`src/rtl/bnn_pe_accum.sv`:
```
// bnn_pe_accum: binary (XNOR/popcount) processing element with a saturating
// signed accumulator, wrapped in an IDLE -> ACCUM -> DONE job controller.
//
// Ports
//   clk_in, rst_in            clock, async active-low reset
//   start_in, beats_in        job start pulse and beat count (0 counts as 1)
//   psum_in, threshold_in     initial accumulator / binarisation threshold
//   act_valid_in/ready_out    beat handshake; activation_in, weight_in data
//   activation_out            last accepted activation, forwarded downstream
//   out_valid_out/ready_in    result handshake
//   psum_out, sign_out        result and (psum >= threshold)
//   overflow_out              sticky saturation flag for the job
//   busy_out                  job in ACCUM or DONE
module bnn_pe_accum #(
    parameter int VEC_W  = 27,
    parameter int PSUM_W = 14,
    parameter int CNT_W  = 8
) (
    input  logic              clk_in,
    input  logic              rst_in,
    input  logic              start_in,
    input  logic [CNT_W-1:0]  beats_in,
    input  logic [PSUM_W-1:0] psum_in,
    input  logic [PSUM_W-1:0] threshold_in,
    input  logic              act_valid_in,
    output logic              act_ready_out,
    input  logic [VEC_W-1:0]  activation_in,
    input  logic [VEC_W-1:0]  weight_in,
    output logic [VEC_W-1:0]  activation_out,
    output logic              out_valid_out,
    input  logic              out_ready_in,
    output logic [PSUM_W-1:0] psum_out,
    output logic              sign_out,
    output logic              overflow_out,
    output logic              busy_out
);

    localparam int POP_W = $clog2(VEC_W + 1);

    typedef enum logic [1:0] {IDLE, ACCUM, DONE} state_t;

    state_t                   state;
    logic signed [PSUM_W-1:0] acc;
    logic signed [PSUM_W-1:0] thr;
    logic [CNT_W-1:0]         cnt;

    logic [VEC_W-1:0]         match;
    logic [POP_W-1:0]         pop;
    logic signed [PSUM_W:0]   term;
    logic signed [PSUM_W:0]   sum;
    logic signed [PSUM_W-1:0] sum_sat;
    logic                     clamp;
    logic                     ge;
    logic                     accept;
    logic                     last_beat;

    // Per-bit XNOR: with the +1/-1 encoding a match contributes +1.
    genvar gi;
    generate
        for (gi = 0; gi < VEC_W; gi++) begin : g_lane
            assign match[gi] = ~(activation_in[gi] ^ weight_in[gi]);
        end
    endgenerate

    always_comb begin
        pop = '0;
        for (int i = 0; i < VEC_W; i++)
            pop = pop + POP_W'(match[i]);
    end

    // Dot product of +/-1 vectors: matches - mismatches = 2*pop - VEC_W.
    assign term = $signed((PSUM_W+1)'({pop, 1'b0})) - $signed((PSUM_W+1)'(VEC_W));
    assign sum  = {acc[PSUM_W-1], acc} + term;

    // One guard bit is enough: a disagreeing top pair means the sum left range.
    always_comb begin
        clamp   = sum[PSUM_W] ^ sum[PSUM_W-1];
        sum_sat = sum[PSUM_W-1:0];
        if (clamp)
            sum_sat = sum[PSUM_W] ? {1'b1, {(PSUM_W-1){1'b0}}}
                                  : {1'b0, {(PSUM_W-1){1'b1}}};
    end

    assign ge        = (sum_sat >= thr);
    assign accept    = act_valid_in && (state == ACCUM);
    assign last_beat = (cnt == CNT_W'(1));

    assign act_ready_out = (state == ACCUM);
    assign out_valid_out = (state == DONE);
    assign busy_out      = (state != IDLE);

    always_ff @(posedge clk_in or negedge rst_in) begin
        if (!rst_in) begin
            state          <= IDLE;
            acc            <= '0;
            thr            <= '0;
            cnt            <= '0;
            activation_out <= '0;
            psum_out       <= '0;
            sign_out       <= 1'b0;
            overflow_out   <= 1'b0;
        end else begin
            case (state)
                IDLE: begin
                    if (start_in) begin
                        cnt          <= (beats_in == '0) ? CNT_W'(1) : beats_in;
                        acc          <= psum_in;
                        thr          <= threshold_in;
                        overflow_out <= 1'b0;
                        state        <= ACCUM;
                    end
                end
                ACCUM: begin
                    if (accept) begin
                        acc            <= sum_sat;
                        activation_out <= activation_in;
                        cnt            <= cnt - CNT_W'(1);
                        if (clamp)
                            overflow_out <= 1'b1;
                        // Result registers only move at job end so they
                        // hold through DONE and into the following IDLE.
                        if (last_beat) begin
                            psum_out <= sum_sat;
                            sign_out <= ge;
                            state    <= DONE;
                        end
                    end
                end
                DONE: begin
                    if (out_ready_in)
                        state <= IDLE;
                end
                default: state <= IDLE;
            endcase
        end
    end

endmodule

```
`config.mk`:
```
export PLATFORM = ihp-sg13g2
export DESIGN_NAME = bnn_pe_accum
export DESIGN_NICKNAME = d
export VERILOG_FILES = /design/src/rtl/bnn_pe_accum.sv
export SDC_FILE = /design/constraint.sdc
export NUM_CORES = 1
export LEC_CHECK = 0
export BUFFER_PORTS_ARGS = -buffer_cell sg13g2_buf_4
export CORE_UTILIZATION = 47
export DETAILED_ROUTE_END_ITERATION = 6
export PLACE_DENSITY = 0.75
export SLEW_MARGIN = 20
export SYNTH_ARGS = -nofsm -noshare
export SYNTH_HDL_FRONTEND = slang
export SYNTH_SLANG_ARGS = --single-unit
```
`constraint.sdc`:
```
create_clock -name clk_in -period 4.2 [get_ports clk_in]
set_clock_uncertainty 0.05 [all_clocks]
set_input_delay 0.63 -clock clk_in [delete_from_list [all_inputs] [get_ports clk_in]]
set_output_delay 0.63 -clock clk_in [all_outputs]
set_load 0.03 [all_outputs]
```
### Word level (Yosys, flattened, before mapping)

Cells that the tools add are included.

| word-level totals | value |
|---|---|
| bits in registers | 81 |

| cells by class | value |
|---|---|
| add/subtract/negate cells | 29 |
| magnitude comparators | 1 |
| eq/ne operators | 8 |
| muxes and demuxes | 18 |
| bitwise logic cells | 55 |
| reductions and logical operators | 11 |

Operators by type and width:

| kind | number |
|---|---|
| adder 5 x 1 -> 5 bit | 22 |
| two-way mux 14 bit | 4 |
| one-hot mux 14 bit (2 select lines) | 1 |
| XOR 1 bit | 28 |
| NOT 1 bit | 27 |
| two-way mux 8 bit | 3 |
| one-hot mux 8 bit (2 select lines) | 1 |
| adder 14 x 7 -> 15 bit | 1 |
| >= comparator 14 bit | 1 |
| == test 8 x 1 -> 1 bit (second input constant) | 1 |
| logical NOT 8 bit | 1 |
| two-way mux 2 bit | 4 |
| != test 2 x 1 -> 1 bit (second input constant) | 4 |
| AND reduction 4 bit | 2 |
| subtractor 8 x 1 -> 8 bit (second input constant) | 1 |
| subtractor 6 x 5 -> 7 bit (second input constant) | 1 |
| one-hot mux 2 bit (3 select lines) | 1 |
| AND reduction 3 bit | 2 |
| adder 4 x 1 -> 5 bit | 1 |
| adder 3 x 1 -> 4 bit | 1 |
| AND reduction 2 bit | 2 |
| nonzero test 2 bit | 2 |
| adder 2 x 1 -> 3 bit | 1 |
| two-way mux 1 bit | 3 |
| 7 further kinds | 7 |

### Depth between registers and ports, before layout

Gate-level depths: netlist of run 1.

| logic depth | value |
|---|---|
| depth after elaboration | 34 |
| depth in mapped cells | 24 |
| mapped depth without buffers | 21 |

### Least setup slack after synthesis of run 1

Ideal clock, no wire load.

| timing | value |
|---|---|
| path type | input to register |
| from | input activation_in[1] |
| to | register sign_out |
| library setup time | 0.127 ns |
| data arrival time | 3.923 ns |
| data required time | 4.023 ns |
| path slack | 0.100 ns |
| stages on the path | 23 |
| cell sequence | xnor2_1 > xnor2_1 > xnor2_1 > xnor2_1 > xor2_1 > a21o_2 > and2_1 > nand3_1 > a21o_1 > buf_2 > xnor2_1 > xor2_1 > mux2_2 > and4_2 > nor4_2 > buf_4 > a221oi_1 > a221oi_1 > xor2_1 > a221oi_1 > nand2b_1 > or4_1 > a22oi_1 |

| on the way | value |
|---|---|
| word-level cells in the longest chain between the ends | 33 |
| elaborated cells between the ends (all ways) | 34 |

RTL lines:

| what | RTL line | text |
|---|---|---|
| start, declared | 27 | `input logic [VEC_W-1:0] activation_in,` |
| XOR 1 bit * | 61 | `assign match[gi] = ~(activation_in[gi] ^ weight_in[gi]);` |
| NOT 1 bit * | 61 |  |
| adder 1 x 1 -> 2 bit * | 68 | `pop = pop + POP_W'(match[i]);` |
| adder 2 x 1 -> 3 bit * | 68 |  |
| adder 3 x 1 -> 4 bit * | 68 |  |
| adder 4 x 1 -> 5 bit * | 68 |  |
| adder 5 x 1 -> 5 bit * (22 in a row) | 68 |  |
| subtractor 6 x 5 -> 7 bit * | 72 | `assign term = $signed((PSUM_W+1)'({pop, 1'b0})) - $signed((PSUM_W+1)'(VEC_W));` |
| adder 14 x 7 -> 15 bit * | 73 | `assign sum = {acc[PSUM_W-1], acc} + term;` |
| two-way mux 14 bit or XOR 1 bit (tied branches) | 80, 77 |  |
| two-way mux 14 bit * | 79 | `if (clamp)` |
| >= comparator 14 bit * | 84 | `assign ge = (sum_sat >= thr);` |
| end signal, assigned | 124 | `sign_out <= ge;` |
| end, declared | 33 | `output logic sign_out,` |

Every way passes the cells marked *; elsewhere a longest branch is shown, timed or not.
A chain may end at the register's enable or synchronous reset.

### Worst setup path in the final report of run 1

| timing | value |
|---|---|
| from | input activation_in[3] |
| to | register sign_out |

| on the way | value |
|---|---|
| word-level cells in the longest chain between the ends | 31 |
| elaborated cells between the ends (all ways) | 32 |

RTL lines:

| what | RTL line |
|---|---|
| XOR 1 bit * | 61 |
| NOT 1 bit * | 61 |
| adder 3 x 1 -> 4 bit * | 68 |
| adder 4 x 1 -> 5 bit * | 68 |
| adder 5 x 1 -> 5 bit * (22 in a row) | 68 |
| subtractor 6 x 5 -> 7 bit * | 72 |
| adder 14 x 7 -> 15 bit * | 73 |
| two-way mux 14 bit or XOR 1 bit (tied branches) | 80, 77 |
| two-way mux 14 bit * | 79 |
| >= comparator 14 bit * | 84 |

Marks and branches as above.

==> flow_summary.yaml, run 1 <==
status:
  outcome: "finished with violations"
  violations: "max-fanout violations"
clock_tree:
  cts_tree: "built"
  clk-insertion-delay-late_ns: 0.30
  cts_buffer_depth: 2
  numCtsBuffers: 17
  path_clk_slew_ns: 0.03
  htree_levels: 4
  root_buffer: "buf_8"
  cts_sinks: 81
floorplan:
  ioPinCount: 141
  fp.coreArea_um2: 21900
  die_w_um: 184
  die_area_um2: 33900
  n_tap_cell: 0
  initial_core_util: 0.477
  rows: 39
  chipHeight_um: 184
drt:
  vias: 5508
  vias_per_cell: 6.10
  dr.max_layer_used: "Metal5"
  wl_per_cell_um: 26.0
  drt-metal2-wl_um: 12900
  drcViolationCount: 0
  metal4_length_um: 848
  metal3WireLength_um: 9770
  drt_iter0_drc: 351
  firstDrtPassIters: 5
  drt_wl_total_um: 23500
  postRouteAntennaNets: 0
synthesis:
  synth_area_leaders: "dfrbpq_1 38%, mux2_1 9.7%, xnor2_1 9.2%, o21ai_1 5.1%, nor2_1 4.9%"
  syn_area_um2: 10400
  yosysMostFrequentCell: "dfrbpq_1"
  yosys-top-cells-count: "81 x dfrbpq_1, 71 x nor2_1, 66 x xnor2_1, 59 x o21ai_1"
  synthFlopType: "dfrbpq_1"
  synth_seq_cells: 81
  synth_top_area_share: 0.380
  yosys.area.top_type: "dfrbpq_1"
  syn_inst: 688
  avgSynthCellArea_um2: 15.2
  synth-seq-area-share: 0.380
  syn-num-nets: 783
  yosysWarningCount: 1
  synthDistinctLibCells: 37
global_routing:
  antenna_found_initial: 0
  grt_pass1_wl_um: 36100
  grt_pass1_vias: 5493
  overflow: 0
  grt_start_max_net_pins: 17
  grt_use_total: 0.0924
worst_setup_path:
  crit_path_end_kind: "register"
  path_cells: "buf_4 -> xnor2_1 -> buf_1 -> a21oi_1 -> or4_1 -> a21o_1 -> a21o_1 -> a22oi_1 -> o21ai_1 -> a22oi_1 -> nor2_2 -> a221oi_1 -> xor2_1 -> mux2_2 -> and4_2 -> or3_2 -> buf_2 -> a22oi_1 -> mux2_1 -> nor2_1 -> a221oi_1 -> nand2b_1 -> or4_1 -> a22oi_1"
  required_ns: 4.32
  cp_max_fo: 7
  critical_path_class: "in2reg"
  cp_common_cell: "a22oi_1"
  cp.buffers_inverters: 3
  slowest_delay_ns: 0.23
  cp-start-kind: "primary input"
  worstPathArrival_ns: 4.15
  cp_top_family: "compound AO/OA/AOI/OAI gates"
  cpMaxStageDelayCell: "or4_1"
placement:
  dp_slack_ns: -0.185
  place.gp.congestion: 0.522
  dp_hpwl_um: 19100
  portBuffers: 140
sta:
  setup_slack_ns: 0.175
  period_share: 0.958
  drv_fanout: 1
  drv_slew: 0
  finalHoldViolCount: 0
  setup_violations: 0
  tightestPinTransition_ns: 0.389
  fmax_mhz: 248
  fin_crit_ns: 4.02
  slew_headroom: 0.845
hold_path:
  holdCritPathClass: "reg2reg"
finish:
  drive_above_1_share: 0.206
  antennaDiodeCount: 0
  nNetsFinal: 985
  area_delta_synth_final_pct: 30.5
  num-fill-cells: 1108
flow_run:
  drv_cap: 0
[path summary, 6_finish.rpt]
kind                                   from                 to  slack [ns]  depth (start not counted)
max                        activation_in[3]           sign_out        0.18                         24
min                                sign_out           sign_out        0.26                          2
max reg2reg                          acc[5]           sign_out        1.85                         14
min reg2reg                        sign_out           sign_out        0.26                          2
max in group asynchronous            rst_in  activation_out[1]        2.57                          5
min in group asynchronous            rst_in        psum_out[7]        0.46                          1
[per-layer routing]
metal / vias up / global-route usage
Metal5: - / 0
Metal4: 2 / 0
Metal2: 2472 / 0.244
Metal3: 162 / 0.138
Metal1: 2872 / -
[registers in the layout (all words and copies together) (netlist names)]
name	flops
psum_out	14
state	2
cnt	8
sign_out	1
acc	14
activation_out	27
thr	14
overflow_out	1
[cells in the final DEF (no fill, tap or decap), types with 6 or more instances in the layout]
cell	n
nor2_1	71
buf_16	16
dfrbpq_1	81
nor3_1	18
buf_1	67
nand2b_1	11
buf_4	140
xor2_1	18
or2_1	14
a21oi_1	54
inv_1	34
nand2_1	50
xnor2_1	66
a22oi_1	17
mux2_1	56
nand3_1	16
or4_1	6
and2_1	28
buf_2	10
a21o_1	14
o21ai_1	59
a221oi_1	11
[worst register-to-register path, stage delays in order, from the launching register on]
cell      delay [ns]
dfrbpq_1        0.25
buf_1           0.18
and2_1          0.15
and2_1          0.11
and2_1          0.11
and2_1          0.11
and2_1          0.11
and2_1          0.12
nor2b_1         0.18
and2_1          0.21
nor2_1          0.08
a221oi_1        0.19
nand2b_1        0.09
or4_1           0.21
a22oi_1         0.08
[through the flow]
step / util / area, µm² / hold WS (ns) / std cells / TNS (ns)
final: 0.623 / 13600 / 0.260 / 903 / 0
after global routing: 0.623 / 13600 / 0.270 / 903 / -0.0898
after CTS: 0.615 / 13500 / 0.256 / 885 / 0
after detailed placement: 0.577 / 12600 / 0.234 / 853 / -0.286
after global placement: 0.577 / 12600 / 0.234 / 853 / -0.00274
after floorplan: - / 10400 / 0.228 / 688 / 0
[what timing repair did]
item,CTS,global route
hold buffers,0,0
setup buffers,0,18
gates resized for setup,0,9
endpoints found under the setup margin,0,3
[layout make-up]
cell class              instances  area (µm²)  share of cell area
inverters                      19         103             0.00759
multi-input cells             554        6110               0.449
clock buffers                  17         749              0.0550
clock inverters                15        81.6             0.00599
repair buffers                217        2610               0.191
flip-flops and latches         81        3970               0.291
[kinds of logic after synthesis]
kind of cell,synth area share
simple gates,0.213
compound gates,0.154
buf+inv,0.0363
flops,0.380
xor+xnor,0.117
mux,0.0992
Power of run 1 is left out: the tool's default activity adds up to more than one toggle a clock period on the data nets, which glitch-free logic cannot reach.
==> run 2: changes to the inputs <==
--- a/config.mk
+++ b/config.mk
@@ -5,11 +5,12 @@
 export SDC_FILE = /design/constraint.sdc
 export NUM_CORES = 1
 export LEC_CHECK = 0
+export ABC_AREA = 1
 export BUFFER_PORTS_ARGS = -buffer_cell sg13g2_buf_4
 export CORE_UTILIZATION = 47
 export DETAILED_ROUTE_END_ITERATION = 6
-export PLACE_DENSITY = 0.75
-export SLEW_MARGIN = 20
+export PLACE_DENSITY = 0.76
+export SLEW_MARGIN = 5
 export SYNTH_ARGS = -nofsm -noshare
 export SYNTH_HDL_FRONTEND = slang
 export SYNTH_SLANG_ARGS = --single-unit
==> flow_summary.yaml, run 2 <==
status:
  outcome: "finished with violations"
  violations: "max-fanout violations, negative setup slack"
drt:
  drt-metal2-wl_um: 14300
  dr.max_layer_used: "Metal5"
  metal4_length_um: 1350
  vias_per_cell: 5.62
  drt_iter0_drc: 330
  vias: 5969
  metal3WireLength_um: 9200
  drt_wl_total_um: 24900
  postRouteAntennaNets: 0
  wl_per_cell_um: 23.4
  firstDrtPassIters: 5
  drcViolationCount: 0
finish:
  largest_register_ff_count: 27
  nNetsFinal: 1145
  top_register: "activation_out"
  area_delta_synth_final_pct: 49.4
  final_common_cell: "buf_1"
  layout_common_cells: "196 x buf_1, 138 x buf_4, 88 x inv_1"
  num-fill-cells: 906
  drive_above_1_share: 0.247
  antennaDiodeCount: 0
clock_tree:
  root_buffer: "buf_8"
  cts_hold_buffers: 0
  cts_buffer_depth: 2
  cts_tree: "built"
  path_clk_slew_ns: 0.03
  cts_sinks: 81
  numCtsBuffers: 17
  htree_levels: 4
  clk-insertion-delay-late_ns: 0.30
placement:
  dp_hpwl_um: 19200
  place.gp.congestion: 0.516
  portBuffers: 140
sta:
  drv_slew: 0
  period_share: 1.16
  finalHoldViolCount: 0
  setup_violations: 30
  fmax_mhz: 206
  slew_headroom: 0.876
  hold_slack_ns: 0.256
  tightestPinTransition_ns: 0.312
  setup_slack_ns: -0.654
  fin_crit_ns: 4.85
  drv_fanout: 1
  rsz0062_at_grt: "true"
synthesis:
  yosysWarningCount: 1
  synth-seq-area-share: 0.408
  synth_top_area_share: 0.408
  synth_area_leaders: "dfrbpq_1 41%, xnor2_1 8.4%, mux2_1 6.0%, nand2_1 5.9%, a21oi_1 5.3%"
  yosysMostFrequentCell: "inv_1"
  avgSynthCellArea_um2: 14.2
  synthDistinctLibCells: 31
  synth_seq_cells: 81
  synthFlopType: "dfrbpq_1"
  syn_inst: 684
  syn-num-nets: 779
  syn_area_um2: 9720
  yosys.area.top_type: "dfrbpq_1"
  yosys-top-cells-count: "83 x inv_1, 81 x dfrbpq_1, 79 x nand2_1, 57 x a21oi_1, 56 x xnor2_1"
floorplan:
  initial_core_util: 0.484
  n_tap_cell: 0
  fp.coreArea_um2: 20100
  die_area_um2: 32000
  chipHeight_um: 179
  die_w_um: 179
  ioPinCount: 141
  rows: 37
flow_run:
  drv_cap: 0
global_routing:
  grt_use_total: 0.105
  overflow: 0
  grt_pass1_vias: 5959
  grt_start_max_net_pins: 17
  grt_pass1_wl_um: 38500
  antenna_found_initial: 0
worst_setup_path:
  cp_max_fo: 8
  worstPathArrival_ns: 4.98
  required_ns: 4.33
  cp-start-kind: "primary input"
  crit_path_end_kind: "register"
  cpMaxStageDelayCell: "xor2_1"
  critical_path_class: "in2reg"
  slowest_delay_ns: 0.21
  cp_common_cell: "nand2_2"
hold_path:
  holdCritPathClass: "reg2reg"
[run 2: changes by cell type after synthesis, moves of 8 or more]
cell      before  now
and2_1        29    6
nand3_1       16   52
buf_1         29   17
or2_1         14    2
nor2_1        71   55
a221oi_1      11    0
inv_1         19   83
mux2_1        56   32
xnor2_1       66   56
nor3_1        18    4
o21ai_1       59   51
nand2_1       51   79
nand2_2        2   19
nor2b_1        6   16
[run 2: layout make-up]
cell class / instances / area (µm²) / area share
clock buffer: 17 / 749 / 0.0516
clock inverter: 15 / 81.6 / 0.00563
inverter: 87 / 521 / 0.0359
timing repair buffer: 367 / 3970 / 0.274
multi-input combinational: 496 / 5220 / 0.360
sequential: 81 / 3970 / 0.273
[run 2: logic make-up after synthesis]
kind of cell              Yosys count  share of synthesized area
and+or+nand+nor                   257                      0.221
muxes                              32                     0.0598
buffers and inverters             107                     0.0691
xor gates and xnor gates           70                      0.105
DFF                                81                      0.408
AOI/OAI and AO/OA                 137                      0.137
[run 2: final timing paths]
check                               from  cells past startpoint  slack (ns)                 end
hold / removal                  sign_out                      2        0.26            sign_out
hold reg to reg                 sign_out                      2        0.26            sign_out
setup reg to reg                  acc[1]                     28        1.73            sign_out
min in group asynchronous         rst_in                      1        0.47            state[1]
max in group asynchronous         rst_in                      5        2.60  activation_out[14]
setup / recovery           weight_in[13]                     51       -0.65            sign_out
[run 2: through the flow]
stage | instance area [µm²] | worst slack (ns) | setup TNS [ns] | util | cells
after floorplan | 9720 | -0.251 | -0.251 | - | 684
after global placement | 12900 | -0.419 | -4.40 | 0.643 | 988
after detailed placement | 12900 | -0.826 | -14.43 | 0.643 | 988
after CTS | 14300 | -0.418 | -3.88 | 0.714 | 1057
after global routing | 14500 | -1.07 | -21.43 | 0.723 | 1063
final | 14500 | -0.654 | -10.72 | 0.723 | 1063
[run 2: per-layer routing]
metal | track usage | vias up
Metal1 | - | 3042
Metal2 | 0.290 | 2699
Metal3 | 0.140 | 224
Metal4 | 0.00647 | 4
Metal5 | 0 | -
[run 2: timing repair]
action / in CTS / in global routing
setup buffers: 44 / 17
setup endpoints to repair: 30 / 30
cloned: 0 / 0
resized for setup: 61 / 28
pin swaps: 36 / 27
[run 2: critical path: cells and delay by family]
family,cells,cell delay (ns)
buffers and inverters,9,0.63
AND/OR/NAND/NOR,35,2.69
XOR/XNOR,4,0.61
AO/OA/AOI/OAI,3,0.42
Power of run 2 is left out for the same reason.
==> run 3: changes to the inputs <==
--- a/config.mk
+++ b/config.mk
@@ -7,9 +7,9 @@
 export LEC_CHECK = 0
 export ABC_AREA = 1
 export BUFFER_PORTS_ARGS = -buffer_cell sg13g2_buf_4
-export CORE_UTILIZATION = 47
+export CORE_UTILIZATION = 41
 export DETAILED_ROUTE_END_ITERATION = 6
-export PLACE_DENSITY = 0.76
+export PLACE_DENSITY = 0.68
 export SLEW_MARGIN = 5
 export SYNTH_ARGS = -nofsm -noshare
 export SYNTH_HDL_FRONTEND = slang
==> flow_summary.yaml, run 3 (synthesis results as in run 2) <==
worst_setup_path:
  critical_path_class: "in2reg"
  worstPathArrival_ns: 4.78
  cp_common_cell: "buf_1"
  cpMaxStageDelayCell: "xnor2_1"
  required_ns: 4.34
  slowest_delay_ns: 0.19
  cp_top_family: "simple AND/OR/NAND/NOR gates"
  cp_max_fo: 4
  crit_path_end_kind: "register"
  cp-start-kind: "primary input"
  cp.buffers_inverters: 20
drt:
  drt_iter0_drc: 265
  firstDrtPassIters: 4
  metal4_length_um: 423
  postRouteAntennaNets: 0
  wl_per_cell_um: 22.2
  metal3WireLength_um: 9480
  vias: 5645
  vias_per_cell: 5.22
  drt-metal2-wl_um: 14100
  drt_wl_total_um: 24000
  drcViolationCount: 0
clock_tree:
  htree_levels: 4
  cts_buffer_depth: 2
  cts_hold_buffers: 0
  path_clk_slew_ns: 0.03
  cts_tree: "built"
  root_buffer: "buf_8"
  numCtsBuffers: 17
  clk-insertion-delay-late_ns: 0.31
  cts_sinks: 81
sta:
  fin_crit_ns: 4.64
  tightestPinTransition_ns: 0.338
  slew_headroom: 0.865
  drv_fanout: 1
  setup_slack_ns: -0.435
  finalHoldViolCount: 0
  drv_slew: 0
  period_share: 1.10
  rsz0062_at_grt: "true"
  setup_violations: 30
  fmax_mhz: 216
finish:
  top_register: "activation_out"
  nNetsFinal: 1163
  drive_above_1_share: 0.253
  final_common_cell: "buf_1"
  multi_input_area_um2: 5290
  final_cell_count_no_fill: 1081
  area_delta_synth_final_pct: 51.5
  final_area_um2: 14700
  layout_common_cells: "218 x buf_1, 138 x buf_4, 90 x inv_1"
  antennaDiodeCount: 0
  largest_register_ff_count: 27
  num-fill-cells: 1210
  regArea_um2: 3970
  fin_util: 0.634
placement:
  placed_cell_area_um2: 12900
  place.gp.congestion: 0.530
  dp_hpwl_um: 18900
  dp.cells: 987
  portBuffers: 140
floorplan:
  fp.coreArea_um2: 23200
  die_area_um2: 35700
  n_tap_cell: 0
  chipHeight_um: 189
  die_w_um: 189
  ioPinCount: 141
  initial_core_util: 0.418
  rows: 40
flow_run:
  drv_cap: 0
status:
  violations: "max-fanout violations, negative setup slack"
  outcome: "finished with violations"
global_routing:
  overflow: 0
  antenna_found_initial: 0
  grt_pass1_wl_um: 36800
  grt_start_max_net_pins: 17
  grt_use_total: 0.0886
  grt_pass1_vias: 5762
hold_path:
  holdCritPathClass: "reg2reg"
-- run 3: cell types whose count changed in the layout (fill, tap and decap cells not counted), sizes merged --
cell / previous run / this run
buf: 384 / 402
-- run 3: final timing paths --
kind	from	depth (start not counted)	slack [ns]	end
setup / recovery	activation_in[7]	52	-0.44	sign_out
hold / removal	overflow_out	2	0.25	overflow_out
setup reg to reg	acc[1]	27	1.82	sign_out
hold reg to reg	overflow_out	2	0.25	overflow_out
max in group asynchronous	rst_in	4	2.87	psum_out[2]
min in group asynchronous	rst_in	1	0.50	acc[1]
-- run 3: metrics by stage --
stage	TNS, ns	hold slack (ns)	setup slack (ns)
final	-4.17	0.250	-0.435
after global routing	-15.96	0.267	-0.851
after CTS	-0.791	0.257	-0.277
after floorplan	-0.251	0.230	-0.251
after detailed placement	-12.91	0.240	-0.754
after global placement	-5.30	0.246	-0.442
-- run 3: tightest hold or removal path, cell delays in order, from the launching register on --
cell      delay (ns)
dfrbpq_1        0.18
inv_1           0.03
a21oi_1         0.05
-- run 3: layout make-up --
class | count | share of cell area
Multi-Input combinational cell | 496 | 0.359
Timing Repair Buffer | 385 | 0.280
Sequential cell | 81 | 0.269
Clock buffer | 17 | 0.0509
Inverter | 87 | 0.0349
Clock inverter | 15 | 0.00555
-- run 3: timing repair --
item / in CTS / in global routing
pin swaps: 35 / 40
setup buffers: 32 / 35
hold endpoints to repair: 0 / 0
setup endpoints to repair: 26 / 30
resized for setup: 26 / 68
-- run 3: per-layer routing --
layer,vias to the layer above,global-route usage,share of wire
Metal4,0,0,0.018
Metal3,84,0.130,0.39
Metal1,3082,-,-
Metal2,2479,0.237,0.59
Metal5,-,0,0
Power of run 3 is left out for the same reason.
